The PDK used here is IHP SG13G2 with a modified .lib file: the timing, capacitance and power values were changed, while the .lef, .gds and wire RC files are unchanged. All results below are for the modified .lib, and differ from what the original PDK gives.

<file path="src/rtl/agc_timing_pkg.sv">
// Shared timing definitions for the time-pulse generator: pulse count,
// sequencer states and the one-hot T01..T12 encodings.
package agc_timing_pkg;

  localparam int NTP = 12;

  typedef enum logic [1:0] {
    RUN  = 2'd0,
    HALT = 2'd1,
    STEP = 2'd2
  } tp_state_e;

  localparam logic [NTP-1:0] TP_T01 = 12'h001;
  localparam logic [NTP-1:0] TP_T02 = 12'h002;
  localparam logic [NTP-1:0] TP_T03 = 12'h004;
  localparam logic [NTP-1:0] TP_T04 = 12'h008;
  localparam logic [NTP-1:0] TP_T05 = 12'h010;
  localparam logic [NTP-1:0] TP_T06 = 12'h020;
  localparam logic [NTP-1:0] TP_T07 = 12'h040;
  localparam logic [NTP-1:0] TP_T08 = 12'h080;
  localparam logic [NTP-1:0] TP_T09 = 12'h100;
  localparam logic [NTP-1:0] TP_T10 = 12'h200;
  localparam logic [NTP-1:0] TP_T11 = 12'h400;
  localparam logic [NTP-1:0] TP_T12 = 12'h800;

  // T12 wraps back to T01.
  function automatic logic [NTP-1:0] tp_rotate(input logic [NTP-1:0] tp_in);
    return {tp_in[NTP-2:0], tp_in[NTP-1]};
  endfunction

endpackage

</file>
<file path="src/rtl/phase_counter.sv">
// Modulo-PHASES counter with enable, synchronous clear (priority over enable)
// and a terminal-count flag that is high while the count sits at PHASES-1.
module phase_counter #(
  parameter int PHASES = 4
) (
  input  logic                       clk,
  input  logic                       rst,
  input  logic                       en,
  input  logic                       clr,
  output logic [$clog2(PHASES)-1:0]  count,
  output logic                       tc
);

  localparam int PW = $clog2(PHASES);

  logic [PW-1:0] count_d;
  logic [PW-1:0] count_q;

  assign tc    = (count_q == PW'(PHASES - 1));
  assign count = count_q;

  // Next count: clear, wrap at terminal count, or increment.
  always_comb begin
    count_d = count_q;
    if (clr) begin
      count_d = '0;
    end else if (en) begin
      if (tc) begin
        count_d = '0;
      end else begin
        count_d = count_q + PW'(1);
      end
    end else begin
      count_d = count_q;
    end
  end

  // Count register.
  always_ff @(posedge clk or negedge rst) begin
    if (!rst) begin
      count_q <= '0;
    end else begin
      count_q <= count_d;
    end
  end

endmodule

</file>
<file path="src/rtl/timepulse_gen.sv">
// Memory-cycle-time sequencer: steps one-hot pulses T01..T12, each PHASES
// clocks long, with stop-at-MCT-boundary and single-MCT step control.
module timepulse_gen
  import agc_timing_pkg::*;
#(
  parameter int PHASES = 4
) (
  input  logic                       clk,
  input  logic                       rst,
  input  logic                       stop_req,
  input  logic                       step,
  output logic [NTP-1:0]             tp,
  output logic [$clog2(PHASES)-1:0]  phase,
  output logic                       mct_end,
  output logic                       running,
  output logic                       halted
);

  tp_state_e      state_d, state_q;
  logic [NTP-1:0] tp_d, tp_q;
  logic           stop_pending_d, stop_pending_q;
  logic           cnt_en, cnt_clr, cnt_tc;

  assign cnt_en  = (state_q != HALT);
  assign cnt_clr = (state_q == HALT);

  phase_counter #(.PHASES(PHASES)) u_phase_counter (
    .clk   (clk),
    .rst   (rst),
    .en    (cnt_en),
    .clr   (cnt_clr),
    .count (phase),
    .tc    (cnt_tc)
  );

  assign tp      = tp_q;
  assign mct_end = tp_q[NTP-1] & cnt_tc;
  assign running = |tp_q;
  assign halted  = (state_q == HALT);

  // Sequencer: pulse rotation, MCT-boundary halting and HALT exits.
  always_comb begin
    state_d        = state_q;
    tp_d           = tp_q;
    stop_pending_d = stop_pending_q;
    case (state_q)
      RUN: begin
        stop_pending_d = stop_pending_q | stop_req;
        if (mct_end) begin
          if (stop_pending_q | stop_req) begin
            state_d        = HALT;
            tp_d           = '0;
            stop_pending_d = 1'b0;
          end else begin
            state_d = RUN;
            tp_d    = TP_T01;
          end
        end else if (cnt_tc) begin
          tp_d = tp_rotate(tp_q);
        end else begin
          tp_d = tp_q;
        end
      end
      STEP: begin
        // Only the stop_req level at the final cycle decides where STEP goes.
        if (mct_end) begin
          if (stop_req) begin
            state_d        = HALT;
            tp_d           = '0;
            stop_pending_d = 1'b0;
          end else begin
            state_d = RUN;
            tp_d    = TP_T01;
          end
        end else if (cnt_tc) begin
          tp_d = tp_rotate(tp_q);
        end else begin
          tp_d = tp_q;
        end
      end
      HALT: begin
        stop_pending_d = 1'b0;
        if (!stop_req) begin
          state_d = RUN;
          tp_d    = TP_T01;
        end else if (step) begin
          state_d = STEP;
          tp_d    = TP_T01;
        end else begin
          state_d = HALT;
          tp_d    = '0;
        end
      end
      default: begin
        state_d        = RUN;
        tp_d           = TP_T01;
        stop_pending_d = 1'b0;
      end
    endcase
  end

  // State, pulse and stop-request registers.
  always_ff @(posedge clk or negedge rst) begin
    if (!rst) begin
      state_q        <= RUN;
      tp_q           <= TP_T01;
      stop_pending_q <= 1'b0;
    end else begin
      state_q        <= state_d;
      tp_q           <= tp_d;
      stop_pending_q <= stop_pending_d;
    end
  end

endmodule

</file>
<file path="config.mk">
export PLATFORM = ihp-sg13g2
export DESIGN_NAME = timepulse_gen
export DESIGN_NICKNAME = d
export VERILOG_FILES = /design/src/rtl/agc_timing_pkg.sv /design/src/rtl/phase_counter.sv /design/src/rtl/timepulse_gen.sv
export SDC_FILE = /design/constraint.sdc
export NUM_CORES = 1
export LEC_CHECK = 0
export BUFFER_PORTS_ARGS = -buffer_cell sg13g2_buf_4
export CORE_AREA = 24 24 87 90
export CTS_BUF_LIST = sg13g2_buf_4
export DETAILED_ROUTE_END_ITERATION = 6
export DIE_AREA = 0 0 111 114
export LIB_FILES = /design/modified/sg13g2_stdcell_typ_1p20V_25C.lib
export PLACE_DENSITY = 0.55
export SLEW_MARGIN = 0
export SYNTH_ARGS = -nofsm -noshare
export SYNTH_HDL_FRONTEND = slang
export SYNTH_SLANG_ARGS = --single-unit
</file>
<file path="constraint.sdc">
create_clock -name clk -period 1.4 [get_ports clk]
set_input_delay 0.28 -clock clk [delete_from_list [all_inputs] [get_ports clk]]
set_output_delay 0.28 -clock clk [all_outputs]
set_load 0.03 [all_outputs]
</file>
<file path="ihp-sg13g2_excerpts/config.mk">
# Some lines of ihp-sg13g2/config.mk
# The design's config.mk overrides what is set with ?=.
export DONT_USE_CELLS += \
sg13g2_lgcp_1 \
sg13g2_sighold \
sg13g2_slgcp_1 \
sg13g2_dfrbp_2
export MIN_ROUTING_LAYER    ?= Metal2
export MAX_ROUTING_LAYER    ?= Metal5
</file>
<file path="ihp-sg13g2_excerpts/tech.lef">
# Some lines of ihp-sg13g2/lef/sg13g2_tech.lef
LAYER Metal1
  TYPE ROUTING ;
  DIRECTION HORIZONTAL ;
  PITCH 0.42 ;
  WIDTH 0.16 ;
END Metal1
LAYER Metal2
  TYPE ROUTING ;
  DIRECTION VERTICAL ;
  PITCH 0.48 ;
  WIDTH 0.20 ;
END Metal2
LAYER Metal3
  TYPE ROUTING ;
  DIRECTION HORIZONTAL ;
  PITCH 0.42 ;
  WIDTH 0.20 ;
END Metal3
LAYER Metal4
  TYPE ROUTING ;
  DIRECTION VERTICAL ;
  PITCH 0.48 ;
  WIDTH 0.20 ;
END Metal4
LAYER Metal5
  TYPE ROUTING ;
  DIRECTION HORIZONTAL ;
  PITCH 0.42 ;
  WIDTH 0.20 ;
END Metal5
# Some lines of ihp-sg13g2/lef/sg13g2_stdcell.lef
SITE CoreSite
  CLASS CORE ;
  SIZE 0.48 BY 3.78 ;
END CoreSite
</file>
<file path="ihp-sg13g2_excerpts/setRC.tcl">
# Some lines of ihp-sg13g2/setRC.tcl
# kohm/um and pF/um, for estimates until the routed wires are extracted.
set_layer_rc -layer Metal2 -resistance 2.53519E-03 -capacitance 1.69121E-04
set_layer_rc -layer Metal3 -resistance 1.54329E-03 -capacitance 1.82832E-04
set_layer_rc -layer Metal4 -resistance 6.31424E-04 -capacitance 1.66454E-04
set_layer_rc -layer Metal5 -resistance 6.84051E-04 -capacitance 8.57431E-05
set_wire_rc -signal -resistance 2.07259E-03 -capacitance 1.73072E-04
set_wire_rc -clock -resistance 2.48603E-03 -capacitance 1.44812E-04
</file>
<file path="ihp-sg13g2_excerpts/modified/cells.lib">
/* modified .lib (not the original values) */
/* An excerpt, not the whole library; the values are the modified ones that the flow read. Cells:
   for some kinds of gate, the type with the most instances after synthesis (run 1). Some cells of
   the worst setup path after synthesis (run 1) are included. Delay tables are given for some arcs
   of that path, cut to the rows and columns near its slews and loads. Further tables are examples,
   with their first few index points only. Other cells, attributes and tables are omitted. */
/* /design/modified/sg13g2_stdcell_typ_1p20V_25C.lib (modified) */
library (sg13g2_stdcell_typ_1p20V_25C) {
  delay_model : table_lookup;
  capacitive_load_unit (1,pf);
  leakage_power_unit : "1pW";
  time_unit : "1ns";
  voltage_unit : "1V";
  input_threshold_pct_fall : 50;
  input_threshold_pct_rise : 50;
  nom_voltage : 1.2;
  output_threshold_pct_fall : 50;
  output_threshold_pct_rise : 50;
  slew_lower_threshold_pct_fall : 20;
  slew_lower_threshold_pct_rise : 20;
  slew_upper_threshold_pct_fall : 80;
  slew_upper_threshold_pct_rise : 80;
  power_lut_template (POWER_7x7ds1) {
    variable_1 : input_transition_time;
    variable_2 : total_output_net_capacitance;
  }
  lu_table_template (TIMING_DELAY_7x7ds1) {
    variable_1 : input_net_transition;
    variable_2 : total_output_net_capacitance;
  }
  power_lut_template (passive_POWER_7x1ds1) {
    variable_1 : input_transition_time;
  }
  cell (sg13g2_a21oi_1) {
    area : 9.072;
    cell_leakage_power : 64.1071;
    pin (Y) {
      direction : "output";
      function : "!((A1*A2)+B1)";
      max_capacitance : 0.3;
      timing () {
        related_pin : "A1";
        timing_sense : negative_unate;
        timing_type : combinational;
        cell_rise (TIMING_DELAY_7x7ds1) {
          index_1 ("0.0186, 0.0966, 0.174");
          index_2 ("0.001, 0.0234, 0.039");
          values ( \
            "0.0361209, 0.137601, 0.206927", \
            "0.0559388, 0.162595, 0.232247", \
            "0.0667872, 0.183608, 0.254146" \
          );
        }
      }
      internal_power () {
        related_pin : "B1";
        rise_power (POWER_7x7ds1) {
          index_1 ("0.0186, 0.0966");
          index_2 ("0.001, 0.0234, 0.039");
          values ( \
            "0.00227092, 0.00272402, 0.00268222", \
            "0.00221073, 0.00247201, 0.00252065" \
          );
        }
      }
    }
    pin (A1) {
      direction : "input";
      capacitance : 0.00331531;
      rise_capacitance : 0.00328451;
      fall_capacitance : 0.00334611;
    }
    pin (A2) {
      direction : "input";
      capacitance : 0.00335444;
      rise_capacitance : 0.0034054;
      fall_capacitance : 0.00330348;
    }
    pin (B1) {
      direction : "input";
      capacitance : 0.00316612;
      rise_capacitance : 0.00324368;
      fall_capacitance : 0.00308857;
    }
  }
  cell (sg13g2_and2_1) {
    area : 9.072;
    cell_leakage_power : 100.455;
    pin (X) {
      direction : "output";
      function : "(A*B)";
      max_capacitance : 0.3;
      timing () {
        related_pin : "A";
        timing_sense : positive_unate;
        timing_type : combinational;
        cell_rise (TIMING_DELAY_7x7ds1) {
          index_1 ("0.0186, 0.0966, 0.174");
          index_2 ("0.001, 0.0234");
          values ( \
            "0.052375, 0.106715", \
            "0.0778049, 0.132914", \
            "0.0944927, 0.150254" \
          );
        }
      }
    }
    pin (A) {
      direction : "input";
      capacitance : 0.00205947;
      rise_capacitance : 0.00206094;
      fall_capacitance : 0.002058;
    }
    pin (B) {
      direction : "input";
      capacitance : 0.00205426;
      rise_capacitance : 0.0020975;
      fall_capacitance : 0.00201102;
    }
  }
  cell (sg13g2_buf_8) {
    area : 23.5872;
    cell_leakage_power : 464.102;
    pin (X) {
      direction : "output";
      function : "A";
      max_capacitance : 2.4;
      timing () {
        related_pin : "A";
        timing_sense : positive_unate;
        timing_type : combinational;
        cell_rise (TIMING_DELAY_7x7ds1) {
          index_1 ("0.0186, 0.0966");
          index_2 ("0.001, 0.1872, 0.312");
          values ( \
            "0.0351984, 0.0810879, 0.108724", \
            "0.0590175, 0.105648, 0.13319" \
          );
        }
      }
    }
    pin (A) {
      direction : "input";
      capacitance : 0.00967933;
      rise_capacitance : 0.009841;
      fall_capacitance : 0.00951767;
    }
  }
  cell (sg13g2_dfrbpq_1) {
    area : 48.9888;
    cell_leakage_power : 505.411;
    pin (Q) {
      direction : "output";
      function : "IQ";
      max_capacitance : 0.3;
      timing () {
        related_pin : "CLK";
        timing_sense : non_unate;
        timing_type : rising_edge;
        cell_fall (TIMING_DELAY_7x7ds1) {
          index_1 ("0.0186, 0.0966");
          index_2 ("0.001, 0.0234, 0.039, 0.0648");
          values ( \
            "0.152742, 0.207027, 0.241294, 0.29785", \
            "0.189975, 0.244384, 0.278787, 0.335314" \
          );
        }
      }
    }
    pin (CLK) {
      direction : "input";
      capacitance : 0.00285277;
      rise_capacitance : 0.00305843;
      fall_capacitance : 0.00261283;
      internal_power () {
        rise_power (passive_POWER_7x1ds1) {
          index_1 ("0.0186, 0.0966, 0.174");
          values ( \
            "0.00718042, 0.00692933, 0.00694648" \
          );
        }
      }
    }
    pin (D) {
      direction : "input";
      capacitance : 0.00146221;
      rise_capacitance : 0.00145182;
      fall_capacitance : 0.00147261;
    }
    pin (RESET_B) {
      direction : "input";
      capacitance : 0.00523926;
      rise_capacitance : 0.00524949;
      fall_capacitance : 0.00523073;
    }
    ff (IQ,IQN) {
      clear : "RESET_B'";
      clocked_on : "CLK";
      next_state : "D";
    }
  }
  cell (sg13g2_inv_1) {
    area : 5.4432;
    cell_leakage_power : 68.6735;
    pin (Y) {
      direction : "output";
      function : "!(A)";
      max_capacitance : 0.3;
      timing () {
        related_pin : "A";
        timing_sense : negative_unate;
        timing_type : combinational;
        cell_rise (TIMING_DELAY_7x7ds1) {
          index_1 ("0.0186, 0.0966, 0.174");
          index_2 ("0.001, 0.0234, 0.039");
          values ( \
            "0.0156292, 0.0645216, 0.0973841", \
            "0.0302734, 0.096808, 0.13098", \
            "0.0375891, 0.122383, 0.16054" \
          );
        }
      }
    }
    pin (A) {
      direction : "input";
      capacitance : 0.00220794;
      rise_capacitance : 0.00224778;
      fall_capacitance : 0.0021681;
    }
  }
  cell (sg13g2_nand2_1) {
    area : 7.2576;
    cell_leakage_power : 78.8082;
    pin (Y) {
      direction : "output";
      function : "!(A*B)";
      max_capacitance : 0.3;
      internal_power () {
        related_pin : "B";
        rise_power (POWER_7x7ds1) {
          index_1 ("0.0186, 0.0966");
          index_2 ("0.001, 0.0234, 0.039");
          values ( \
            "0.00189897, 0.0020426, 0.00201857", \
            "0.00175046, 0.00191008, 0.00191514" \
          );
        }
      }
    }
    pin (A) {
      direction : "input";
      capacitance : 0.00225103;
      rise_capacitance : 0.00228356;
      fall_capacitance : 0.00221849;
    }
    pin (B) {
      direction : "input";
      capacitance : 0.00232293;
      rise_capacitance : 0.0024149;
      fall_capacitance : 0.00223096;
    }
  }
  cell (sg13g2_nand3_1) {
    area : 9.072;
    pin (Y) {
      direction : "output";
      function : "!(A*B*C)";
      max_capacitance : 0.3;
      timing () {
        related_pin : "C";
        timing_sense : negative_unate;
        timing_type : combinational;
        cell_fall (TIMING_DELAY_7x7ds1) {
          index_1 ("0.0186, 0.0966, 0.174");
          index_2 ("0.0234, 0.039");
          values ( \
            "0.165561, 0.245481", \
            "0.192436, 0.272784", \
            "0.215157, 0.296564" \
          );
        }
      }
    }
    pin (A) {
      direction : "input";
      capacitance : 0.00224622;
      rise_capacitance : 0.00227428;
      fall_capacitance : 0.00221816;
    }
    pin (B) {
      direction : "input";
      capacitance : 0.0023474;
      rise_capacitance : 0.00242963;
      fall_capacitance : 0.00226517;
    }
    pin (C) {
      direction : "input";
      capacitance : 0.00232375;
      rise_capacitance : 0.0024182;
      fall_capacitance : 0.00222931;
    }
  }
  cell (sg13g2_nor2_1) {
    area : 7.2576;
    cell_leakage_power : 52.2418;
    pin (Y) {
      direction : "output";
      function : "!(A+B)";
      max_capacitance : 0.3;
    }
    pin (A) {
      direction : "input";
      capacitance : 0.00322312;
      rise_capacitance : 0.00319291;
      fall_capacitance : 0.00325333;
    }
    pin (B) {
      direction : "input";
      capacitance : 0.0030942;
      rise_capacitance : 0.00317234;
      fall_capacitance : 0.00301606;
    }
  }
  cell (sg13g2_nor4_1) {
    area : 10.8864;
    pin (Y) {
      direction : "output";
      function : "!(A+B+C+D)";
      max_capacitance : 0.3;
      timing () {
        related_pin : "A";
        timing_sense : negative_unate;
        timing_type : combinational;
        cell_rise (TIMING_DELAY_7x7ds1) {
          index_1 ("0.0966, 0.174, 0.3294");
          index_2 ("0.001, 0.0234");
          values ( \
            "0.107282, 0.310591", \
            "0.120089, 0.325266", \
            "0.137575, 0.35124" \
          );
        }
      }
    }
    pin (A) {
      direction : "input";
      capacitance : 0.00316595;
      rise_capacitance : 0.00312954;
      fall_capacitance : 0.00320236;
    }
    pin (B) {
      direction : "input";
      capacitance : 0.00318318;
      rise_capacitance : 0.0031735;
      fall_capacitance : 0.00319285;
    }
    pin (C) {
      direction : "input";
      capacitance : 0.00315067;
      rise_capacitance : 0.00316534;
      fall_capacitance : 0.00313599;
    }
    pin (D) {
      direction : "input";
      capacitance : 0.00300255;
      rise_capacitance : 0.00309993;
      fall_capacitance : 0.00290517;
    }
  }
  cell (sg13g2_o21ai_1) {
    area : 9.072;
    cell_leakage_power : 101.312;
    pin (Y) {
      direction : "output";
      function : "!((A1+A2)*B1)";
      max_capacitance : 0.3;
      timing () {
        related_pin : "A1";
        timing_sense : negative_unate;
        timing_type : combinational;
        cell_rise (TIMING_DELAY_7x7ds1) {
          index_1 ("0.0186, 0.0966");
          index_2 ("0.001, 0.0234");
          values ( \
            "0.0561469, 0.187847", \
            "0.0800926, 0.215067" \
          );
        }
      }
    }
    pin (A1) {
      direction : "input";
      capacitance : 0.00289953;
      rise_capacitance : 0.00297919;
      fall_capacitance : 0.00281987;
    }
    pin (A2) {
      direction : "input";
      capacitance : 0.00287292;
      rise_capacitance : 0.00303368;
      fall_capacitance : 0.00271215;
    }
    pin (B1) {
      direction : "input";
      capacitance : 0.00276028;
      rise_capacitance : 0.00283767;
      fall_capacitance : 0.00268289;
    }
  }
  cell (sg13g2_xnor2_1) {
    area : 14.5152;
    cell_leakage_power : 97.3835;
    pin (Y) {
      direction : "output";
      function : "!(A^B)";
      max_capacitance : 0.3;
      timing () {
        related_pin : "A";
        timing_sense : non_unate;
        timing_type : combinational;
        cell_rise (TIMING_DELAY_7x7ds1) {
          index_1 ("0.0186, 0.0966, 0.174");
          index_2 ("0.001, 0.0234");
          values ( \
            "0.0315497, 0.108121", \
            "0.0475239, 0.126778", \
            "0.0574474, 0.142893" \
          );
        }
      }
    }
    pin (A) {
      direction : "input";
      capacitance : 0.00556557;
      rise_capacitance : 0.00559843;
      fall_capacitance : 0.00553271;
    }
    pin (B) {
      direction : "input";
      capacitance : 0.00503743;
      rise_capacitance : 0.00505851;
      fall_capacitance : 0.00501634;
    }
  }
}
</file>
# results with the modified .lib
## Word-level counts from Yosys, hierarchy flattened

Index checks and enable logic that the tools add are counted.

- Register bits: 17
- Input port bits: 4
- Output and inout bits: 17
- Logic and storage cells: 41

- $add $sub $neg: 1
- Equal/unequal tests: 7
- Mux-type cells: 22
- Bitwise gates (word level): 2
- Reductions and logical operators: 5

Operator list:

| operator | number |
|---|---|
| 12-bit 2-to-1 mux | 3 |
| 12-bit one-hot mux with 3 select lines | 1 |
| 2-bit 2-to-1 mux | 7 |
| 12-bit OR reduction | 1 |
| 1-bit 2-to-1 mux | 9 |
| 2-bit != test, second input constant | 3 |
| 2-bit one-hot mux with 3 select lines | 1 |
| 2-bit == test, second input constant | 2 |
| 2-bit AND reduction | 2 |
| 2-bit by 1-bit adder with 2-bit output, second input constant | 1 |
| 2-bit by 1-bit == test with 1-bit output, second input constant | 1 |
| 2-bit logical NOT | 1 |
| 2-bit by 1-bit != test with 1-bit output, second input constant | 1 |
| 1-bit one-hot mux with 2 select lines | 1 |
| 2-bit nonzero test | 1 |
| 1-bit AND | 1 |
| 1-bit OR | 1 |

## Longest topological paths before layout

Gate-level depths: netlist (run 1).

- Depth in word-level cells: 4
- Depth in mapped cells: 4

## Cells and area by module

A second synthesis (run 1) with hierarchy kept.

- Cells, all modules: 87
- Area total of the unflattened synthesis: 1,549.5 um^2

Modules (own cells, without submodules):

| module | instances | cells each | area each (um^2) | seq. area each (um^2) |
|---|---|---|---|---|
| timepulse_gen | 1 | 78 | 1,375.3 | 734.8 |
| phase_counter | 1 | 9 | 174.2 | 98.0 |

## Least setup slack after synthesis (run 1)

Ideal clock, no wire load.

- Kind: flip-flop to output port
- Start point: register tp_q[10], in the netlist tp[10]
- End point: output port running
- Data arrival time: 0.580 ns
- Required time: 1.120 ns
- Slack: 0.540 ns
- Stages on the path, launching flop included: 3
- Cell sequence: dfrbpq_1 nor4_1 nand3_1

- Cells in the longest elaborated chain, start to end: 1

Ends and longest elaborated chain:

| element | RTL line | source |
|---|---|---|
| from (decl) | timepulse_gen.sv:20 | `logic [NTP-1:0] tp_d, tp_q;` |
| from (signal assigned) | timepulse_gen.sv:110 | `tp_q <= tp_d;` |
| 12-bit OR reduction | timepulse_gen.sv:38 | `assign running = \|tp_q;` |
| to (decl) | timepulse_gen.sv:15 | `output logic running,` |

Every way passes these cells.

## Worst setup path in the final report (run 1)

- Start point: register u_phase_counter.count_q[0], in the netlist u_phase_counter.count[0]
- End point: output port mct_end

- Cells in the longest elaborated chain, start to end: 2

Ends and longest elaborated chain:

| element | RTL line | source |
|---|---|---|
| from (decl) | phase_counter.sv:17 | `logic [PW-1:0] count_q;` |
| from (signal assigned) | phase_counter.sv:43 | `count_q <= count_d;` |
| 2-bit == test | phase_counter.sv:19 | `assign tc = (count_q == PW'(PHASES - 1));` |
| 1-bit AND | timepulse_gen.sv:37 | `assign mct_end = tp_q[NTP-1] & cnt_tc;` |
| to (decl) | timepulse_gen.sv:14 | `output logic mct_end,` |

Every way passes these cells.

## Use of the excerpt's cells after synthesis (run 1)

Instances and area:

| cell | number | area of all instances (um^2) |
|---|---|---|
| nand2_1 | 19 | 137.9 |
| dfrbpq_1 | 17 | 832.8 |
| a21oi_1 | 11 | 99.8 |
| o21ai_1 | 6 | 54.4 |
| nand3_1 | 4 | 36.3 |
| nor2_1 | 4 | 29.0 |
| inv_1 | 4 | 21.8 |
| nor4_1 | 3 | 32.7 |
| buf_8 | 1 | 23.6 |
| xnor2_1 | 1 | 14.5 |
| and2_1 | 1 | 9.1 |
| other types (7) | 10 | 101.6 |
| all cells | 81 | 1,393.4 |

## Slew, load and delay along the worst setup path after synthesis (run 1)

Ideal clock, no wire load.

- Kind: flip-flop to output port
- Launch clock arrival: 0.0000 ns

Arc by arc:

| cell | arc | edge in and out | slew at the input (ns) | load (pF) | arc delay (ns) | output arrival (ns) |
|---|---|---|---|---|---|---|
| dfrbpq_1 | CLK -> Q | rise -> fall | 0.0000 | 0.0388 | 0.2318 | 0.2318 |
| nor4_1 | A -> Y | fall -> rise | 0.1231 | 0.0024 | 0.1246 | 0.3564 |
| nand3_1 | C -> Y | rise -> fall | 0.0879 | 0.0300 | 0.2234 | 0.5798 |

- Data arrival time: 0.5798 ns
- Required time: 1.1200 ns
- Slack: 0.5402 ns

# results with the modified .lib
==> results of run 1 <==
## synthesized netlist by cell type, drive strengths merged
master  instances  area (sq um)
a22oi           1          10.8
nor2            4          29.0
xnor2           1          14.5
and2            1          9.07
a21oi          11          99.8
nand3           4          36.3
nor2b           3          27.2
buf             2          32.7
inv             4          21.8
nor3            1          9.07
o21ai           6          54.4
nor4            3          32.7
dfrbpq         17           833
nand2b          1          9.07
nand3b          2          25.4
nand2          20           149
## through the flow
step | total power, mW | hold slack (ns) | instance area (sq um) | cells
3_3_place_gp | 1.42 | 0.253 | 1690 | 104
4_1_cts | 1.65 | 0.262 | 1780 | 112
6_report | 1.61 | 0.266 | 1780 | 112
5_1_grt | 1.75 | 0.283 | 1780 | 112
3_5_place_dp | 1.41 | 0.257 | 1690 | 104
2_1_floorplan | 1.13 | 0.234 | 1390 | 81
## worst register-to-register path, stage by stage, from the launching register on
cell and delay [ns]:
dfrbpq_1 0.23, nand3_1 0.18, nand2_2 0.11, buf_1 0.10, o21ai_1 0.05
## worst max-delay path by stage
stage	start	endpoint	slack [ns]	cells after the start
finish	u_phase_counter.count[0]	mct_end	0.48	3
CTS	u_phase_counter.count[0]	mct_end	0.46	3
floorplan	tp[10]	running	0.54	2
global placement	u_phase_counter.count[1]	state_q[1]	0.61	4
global route	u_phase_counter.count[0]	mct_end	0.38	3
detailed placement	u_phase_counter.count[0]	mct_end	0.59	3
## metal layers
layer   vias to the layer above  global-route usage
Metal4                        0                   0
Metal5                        -                   0
Metal2                      265              0.0906
Metal3                        6              0.0475
Metal1                      355                   -
## sequential cells by signal (all words and copies together) (netlist names)
register               flops
tp                        12
state_q                    2
u_phase_counter.count      2
stop_pending_q             1
## layout make-up
type	count	area share
sequential	17	0.469
multi-input combinational	58	0.285
timing repair buffer	25	0.184
clock buffer	5	0.0409
inverter	4	0.0123
clock inverter	3	0.00919
## kinds of logic (layout without fill, tap and decap cells)
kind of cell,count (synthesis),after routing
xor gates and xnor gates,1,1
DFF,17,17
AOI/OAI and AO/OA,18,18
and+or+nand+nor,39,39
buffers and inverters,6,37
## power by group through the flow
stage	Sequential [mW]	Clock (mW)	Combinational, mW
4_1_cts	0.718	0.232	0.700
6_report	0.715	0.222	0.679
2_1_floorplan	0.807	0	0.324
5_1_grt	0.741	0.251	0.762
3_3_place_gp	0.715	0	0.703
3_5_place_dp	0.721	0	0.694
==> impl_metrics.yaml, run 1 <==
power_and_ir_drop:
  p_per_area_mw_per_mm2: 909
  combPwrFrac: 0.420
  p_sw_uw: 660
  peakVddDrop_uv: 9540
  clkPwrFrac: 0.137
  power_frac_seq: 0.443
  internal-power_uw: 954
  switching_share: 0.409
  p_leak_nw: 96.3
placement:
  port_buffers: 20
  dp_hpwl_mm: 2.11
  routabilityCongestion: 0.491
  dpl_worst_slack_ns: 0.588
clocking:
  holdBufCountCts: 0
  cts_num_sinks: 17
  clockBufferDepth: 2
  cts_buffers: 5
  cts_tree: "built"
  cts_resized: 0
  cts_setup_buffers: 0
  clock_latency_ns: 0.11
  h-tree-depth: 2
  cts_root_buf: "buf_4"
  cts.reportedPaths.clkPinSlew_ns: 0.02
drt:
  ant_nets: 0
  via_per_inst: 5.59
  top_layer_used: "Metal4"
  wl_metal4_microns: 15
  via_count: 626
  drc: 0
  drt-initial-drc-count: 25
  wl_metal2_mm: 1.56
  routed_wl_mm: 2.68
  wl_metal3_mm: 1.11
  first_pass_iters: 4
  routedWlPerCell_microns: 23.9
final_layout:
  syn_to_final_growth_pct: 27.5
  diodes: 0
  nNetsFinal: 115
  multi_input_area_sq_um: 506
  final_cell_mix: "25 x buf_4, 19 x nand2_1, 17 x dfrbpq_1"
  final_util: 0.467
  drive_gt1_frac: 0.232
  fill_cells: 237
  layout_commonest_cell: "buf_4"
  seqCellArea_sq_um: 833
sta:
  period_needed_ns: 0.922
  rsz0062_at_grt: "no"
  fmax_mhz: 1080
  max_slew_margin: 0.932
  report.final.slew_viol_count: 0
  worst_slack_ns: 0.478
  finalHoldViolations: 0
  worstMarginPinSlew_ns: 0.171
  setup_violations: 0
  tns_ns: 0
  final.setup_skew_ns: 0.00177
  min_period_over_period: 0.659
  drv_fanout: 0
setup_path:
  cp_cell_sequence: "nand3_1 -> inv_1 -> buf_4"
  critical_path_arrival_ns: 0.64
  regToRegStartpoint: "u_phase_counter.count[0]"
  rrSetupSlack_ns: 0.62
  crit_required_ns: 1.12
  critPathLaunchType: "register"
  rr_endpoint: "state_q[1]"
  worstPathMaxFanout: 7
  critPathBufInv: 2
  path_class: "register to output pin"
  cp_slowest_cell: "dfrbpq_1"
  crit_path_end_kind: "output pin"
  max_stage_delay_ns: 0.23
  cp_top_family: "flip-flops"
  worstRegToRegCells: 4
synth:
  synth_area_sq_mm: 0.00139
  synthSimpleGateAreaFrac: 0.234
  syn_nets: 85
  ys_seq_elements: 17
  synth_xor_area_frac: 0.0104
  syn_inst: 81
  synth_comb_area_leader: "simple AND/OR/NAND/NOR gates"
  synthMuxAreaShare: 0
  syn_area_per_cell_sq_um: 17.2
  yosysWarnings: 1
  ys_seq_area_frac: 0.598
  synth_cell_types: 18
  synth_compound_gate_area_share: 0.118
run_status:
  status: "complete, no violations"
floorplanning:
  io_pins: 21
  die_y_microns: 114
  fp-row-count: 16
  die_area_sq_mm: 0.0127
  die_w_microns: 111
  nWellTaps: 0
  initial_core_util: 0.366
  coreArea_sq_mm: 0.00380
global_routing:
  antenna_found_initial: 0
  grt_use_total: 0.0330
  grt_max_degree: 9
  grt_pass1_vias: 643
  overflow: 0
  grt_pass1_wl_mm: 4.41
min_path:
  holdPathEnd: "stop_pending_q"
  holdCritPathClass: "register to register"
  min_delay_path_depth: 1
  worstHoldStart: "state_q[0]"
flow_run:
  drv_cap: 0
Power figures use the tool's default switching activity.
==> run 2, diff against run 1 <==
==> constraint.sdc (replaced) <==
create_clock -name clk -period 0.9 [get_ports clk]
set_input_delay 0.18 -clock clk [delete_from_list [all_inputs] [get_ports clk]]
set_output_delay 0.18 -clock clk [all_outputs]
set_load 0.03 [all_outputs]
# results with the modified .lib
==> impl_metrics.yaml, run 2 (synthesis gave the netlist of run 1 again) <==
power_and_ir_drop:
  p_per_area_mw_per_mm2: 1410
  peakVddDrop_uv: 17800
  p_leak_nw: 97.2
sta:
  setup_violations: 0
  period_needed_ns: 0.825
  finalHoldViolations: 0
  report.final.slew_viol_count: 0
  min_period_over_period: 0.917
  worstMarginPinSlew_ns: 0.165
  max_slew_margin: 0.934
  drv_fanout: 0
  tns_ns: 0
  rsz0062_at_grt: "no"
  final.setup_skew_ns: 0.00371
  fmax_mhz: 1210
final_layout:
  final_cell_mix: "25 x buf_4, 19 x nand2_1, 17 x dfrbpq_1"
  syn_to_final_growth_pct: 28.3
  largest_reg_flops: 12
  fill_cells: 230
  final_util: 0.470
  diodes: 0
  drive_gt1_frac: 0.241
  layout_commonest_cell: "buf_4"
  nNetsFinal: 115
  final_cells: 112
drt:
  routedWlPerCell_microns: 24.2
  routed_wl_mm: 2.71
  drc: 0
  first_pass_iters: 4
  ant_nets: 0
  drt-initial-drc-count: 43
  via_per_inst: 5.71
  via_count: 640
setup_path:
  critical_path_arrival_ns: 0.64
  critPathLaunchType: "register"
  worstPathMaxFanout: 7
  path_class: "register to output pin"
  crit_path_end_kind: "output pin"
  worstRegToRegCells: 4
  crit_required_ns: 0.72
min_path:
  min_delay_path_depth: 3
  holdCritPathClass: "input pin to register"
clocking:
  h-tree-depth: 2
  cts_buffers: 5
  cts_setup_buffers: 0
  cts_root_buf: "buf_4"
  clock_latency_ns: 0.11
  holdBufCountCts: 0
  cts_num_sinks: 17
  clockBufferDepth: 2
  cts_resized: 0
  cts_tree: "built"
  cts.reportedPaths.clkPinSlew_ns: 0.03
placement:
  port_buffers: 20
  dp_hpwl_mm: 2.14
  dp_cells: 104
  routabilityCongestion: 0.493
run_status:
  status: "complete, no violations"
global_routing:
  overflow: 0
  busiest_layer: "Metal2"
  grtUsagemetal4: 0
  grt_pass1_wl_mm: 4.30
  antenna_found_initial: 0
  grt_max_degree: 9
  grt_pass1_vias: 646
  use_metal3: 0.0469
  grt_use_metal2: 0.0926
  grt_use_total: 0.0333
floorplanning:
  die_area_sq_mm: 0.0127
  initial_core_util: 0.366
  fp-row-count: 16
  nWellTaps: 0
  die_w_microns: 111
  die_y_microns: 114
  io_pins: 21
  coreArea_sq_mm: 0.00380
flow_run:
  drv_cap: 0
==> run 2: cell types whose count changed in the layout (fill, tap and decap cells not counted) <==
cell and change:
nor4_1 -1, nor4_2 +1
==> run 2: through the flow <==
step                      power [mW]  hold slack [ns]  cell area [sq um]  worst slack [ns]
after global routing            2.75            0.219               1790           0.00951
final                           2.53            0.207               1790            0.0750
after CTS                       2.56            0.209               1780            0.0466
after detailed placement        2.20            0.260               1690             0.133
after global placement          2.20            0.258               1690             0.164
after floorplan                 1.76            0.234               1390             0.140
==> run 2: worst max-delay path: stages (launching register included) <==
cell and delay (ns):
dfrbpq_1 0.24, nand3_1 0.17, inv_1 0.05, buf_4 0.07
==> run 2: per-layer routing <==
metal	share of wire	vias up	wire [microns]
Metal1	-	350	-
Metal3	0.40	12	1090
Metal2	0.59	278	1600
Metal5	0	-	0
Metal4	0.0092	0	25
==> run 2: worst paths after layout <==
| path | slack, ns | endpoint | start |
|---|---|---|---|
| setup / recovery | 0.08 | mct_end | u_phase_counter.count[0] |
| min in group asynchronous | 0.22 | state_q[1] | rst |
| hold / removal | 0.21 | state_q[1] | step |
| hold reg to reg | 0.26 | stop_pending_q | state_q[0] |
| max in group asynchronous | 0.50 | tp[6] | rst |
| setup reg to reg | 0.12 | tp[5] | u_phase_counter.count[0] |
==> run 2: layout make-up <==
| type | count | area, sq um | area share |
|---|---|---|---|
| Clock buffer | 5 | 72.6 | 0.0406 |
| Inverter | 4 | 21.8 | 0.0122 |
| Multi-Input combinational cell | 58 | 517 | 0.289 |
| Timing Repair Buffer | 25 | 327 | 0.183 |
| Clock inverter | 3 | 16.3 | 0.00914 |
| Sequential cell | 17 | 833 | 0.466 |
==> run 2: power breakdown <==
part / internal [mW] / switching, mW
combinational: 0.388 / 0.680
sequential: 0.935 / 0.184
clock: 0.166 / 0.175
total: 1.49 / 1.04
==> run 3, diff against run 2 <==
--- a/config.mk
+++ b/config.mk
@@ -10,8 +10,10 @@
 export CTS_BUF_LIST = sg13g2_buf_4
 export DETAILED_ROUTE_END_ITERATION = 6
 export DIE_AREA = 0 0 111 114
+export GPL_ROUTABILITY_DRIVEN = 0
 export LIB_FILES = /design/modified/sg13g2_stdcell_typ_1p20V_25C.lib
 export PLACE_DENSITY = 0.55
+export RECOVER_POWER = 50
 export SLEW_MARGIN = 0
 export SYNTH_ARGS = -nofsm -noshare
 export SYNTH_HDL_FRONTEND = slang
# results with the modified .lib
==> impl_metrics.yaml, run 3 (synthesis gave the netlist of run 1 again) <==
global_routing:
  antenna_found_initial: 0
  grt_max_degree: 9
  grt_pass1_wl_mm: 4.30
  grt_pass1_vias: 646
  grt_use_total: 0.0333
  overflow: 0
sta:
  rsz0062_at_grt: "no"
  final.setup_skew_ns: 0.00374
  max_slew_margin: 0.935
  min_period_over_period: 0.914
  setup_violations: 0
  finalHoldViolations: 0
  fmax_mhz: 1220
  worstMarginPinSlew_ns: 0.164
  drv_fanout: 0
  report.final.slew_viol_count: 0
  period_needed_ns: 0.822
  tns_ns: 0
setup_path:
  cp_top_family: "flip-flops"
  crit_required_ns: 0.72
  worstPathMaxFanout: 7
  critPathBufInv: 2
  cp_cell_sequence: "nand3_1 -> inv_1 -> buf_4"
  worstRegToRegCells: 4
  cp_slowest_cell: "dfrbpq_1"
  cp_num_cells: 3
  regToRegStartpoint: "u_phase_counter.count[0]"
  rr_endpoint: "tp[5]"
  crit_path_end_kind: "output pin"
  max_stage_delay_ns: 0.23
  critPathLaunchType: "register"
  rrSetupSlack_ns: 0.12
  path_class: "register to output pin"
  critical_path_arrival_ns: 0.64
clocking:
  cts_resized: 0
  h-tree-depth: 2
  cts_root_buf: "buf_4"
  cts_setup_buffers: 0
  clock_latency_ns: 0.11
  cts_tree: "built"
  cts.reportedPaths.clkPinSlew_ns: 0.03
  holdBufCountCts: 0
  clockBufferDepth: 2
  cts_buffers: 5
  cts_num_sinks: 17
floorplanning:
  die_w_microns: 111
  nWellTaps: 0
  fp-row-count: 16
  initial_core_util: 0.366
  io_pins: 21
  coreArea_sq_mm: 0.00380
  die_y_microns: 114
  die_area_sq_mm: 0.0127
min_path:
  worstHoldStart: "step"
  holdCritPathClass: "input pin to register"
  min_delay_path_depth: 3
  holdPathEnd: "state_q[1]"
drt:
  via_per_inst: 5.61
  first_pass_iters: 4
  drt-initial-drc-count: 39
  routed_wl_mm: 2.73
  ant_nets: 0
  via_count: 628
  drc: 0
  routedWlPerCell_microns: 24.4
final_layout:
  largest_reg_flops: 12
  diodes: 0
  fill_cells: 237
  final_cells: 112
  syn_to_final_growth_pct: 24.6
  layout_commonest_cell: "nand2_1"
  final_cell_mix: "19 x nand2_1, 18 x buf_4, 17 x dfrbpq_1"
  nNetsFinal: 115
  multi_input_area_sq_um: 517
  drive_gt1_frac: 0.179
  seqCellArea_sq_um: 833
  postLayoutCellArea_sq_mm: 0.00174
placement:
  dp_cells: 104
  dp_hpwl_mm: 2.14
  place_area_sq_mm: 0.00169
  port_buffers: 20
flow_run:
  drv_cap: 0
power_and_ir_drop:
  p_leak_nw: 97.9
  p_per_area_mw_per_mm2: 1430
  peakVddDrop_uv: 8380
run_status:
  status: "complete, no violations"
-- run 3: worst register-to-register path, delay by kind of cell (launching register included) --
kind | cells | stage delay (ns)
AO/OA/AOI/OAI | 1 | 0.03
AND/OR/NAND/NOR | 2 | 0.29
flip-flops | 1 | 0.23
buffers and inverters | 1 | 0.09
-- run 3: report_power, final --
group | total (mW) | switching [mW] | internal [mW]
Combinational | 1.03 | 0.682 | 0.347
Clock | 0.342 | 0.176 | 0.166
Sequential | 1.11 | 0.180 | 0.935
Total | 2.48 | 1.04 | 1.45
-- run 3: layer usage --
layer   vias up  share of wire  routed length (microns)  GRT usage
Metal5        -              0                        0          0
Metal4        0         0.0044                       12          0
Metal3        4           0.40                     1090     0.0469
Metal2      274           0.60                     1630     0.0926
Metal1      350              -                        -          -
-- run 3: how the worst max path moves through the flow --
stage                          to                startpoint  slack, ns
after floorplan           running                    tp[10]       0.14
final                     mct_end  u_phase_counter.count[0]       0.08
after global routing      mct_end  u_phase_counter.count[0]       0.01
after global placement      tp[5]  u_phase_counter.count[1]       0.16
after CTS                 running                     tp[4]       0.05
after detailed placement    tp[2]  u_phase_counter.count[0]       0.13
-- run 3: final cells by class --
| type | instances | area share |
|---|---|---|
| Clock buffer | 5 | 0.0418 |
| Sequential cell | 17 | 0.480 |
| Timing Repair Buffer | 25 | 0.159 |
| Clock inverter | 3 | 0.00940 |
| Inverter | 4 | 0.0125 |
| Multi-Input combinational cell | 58 | 0.298 |
-- run 3: per-stage QoR --
step	utilization	hold WS (ns)	power, mW	worst slack [ns]
after floorplan	-	0.234	1.76	0.140
after global placement	0.444	0.258	2.20	0.164
after detailed placement	0.444	0.260	2.20	0.133
after CTS	0.467	0.209	2.56	0.0466
after global routing	0.457	0.220	2.71	0.00951
final	0.457	0.206	2.48	0.0775
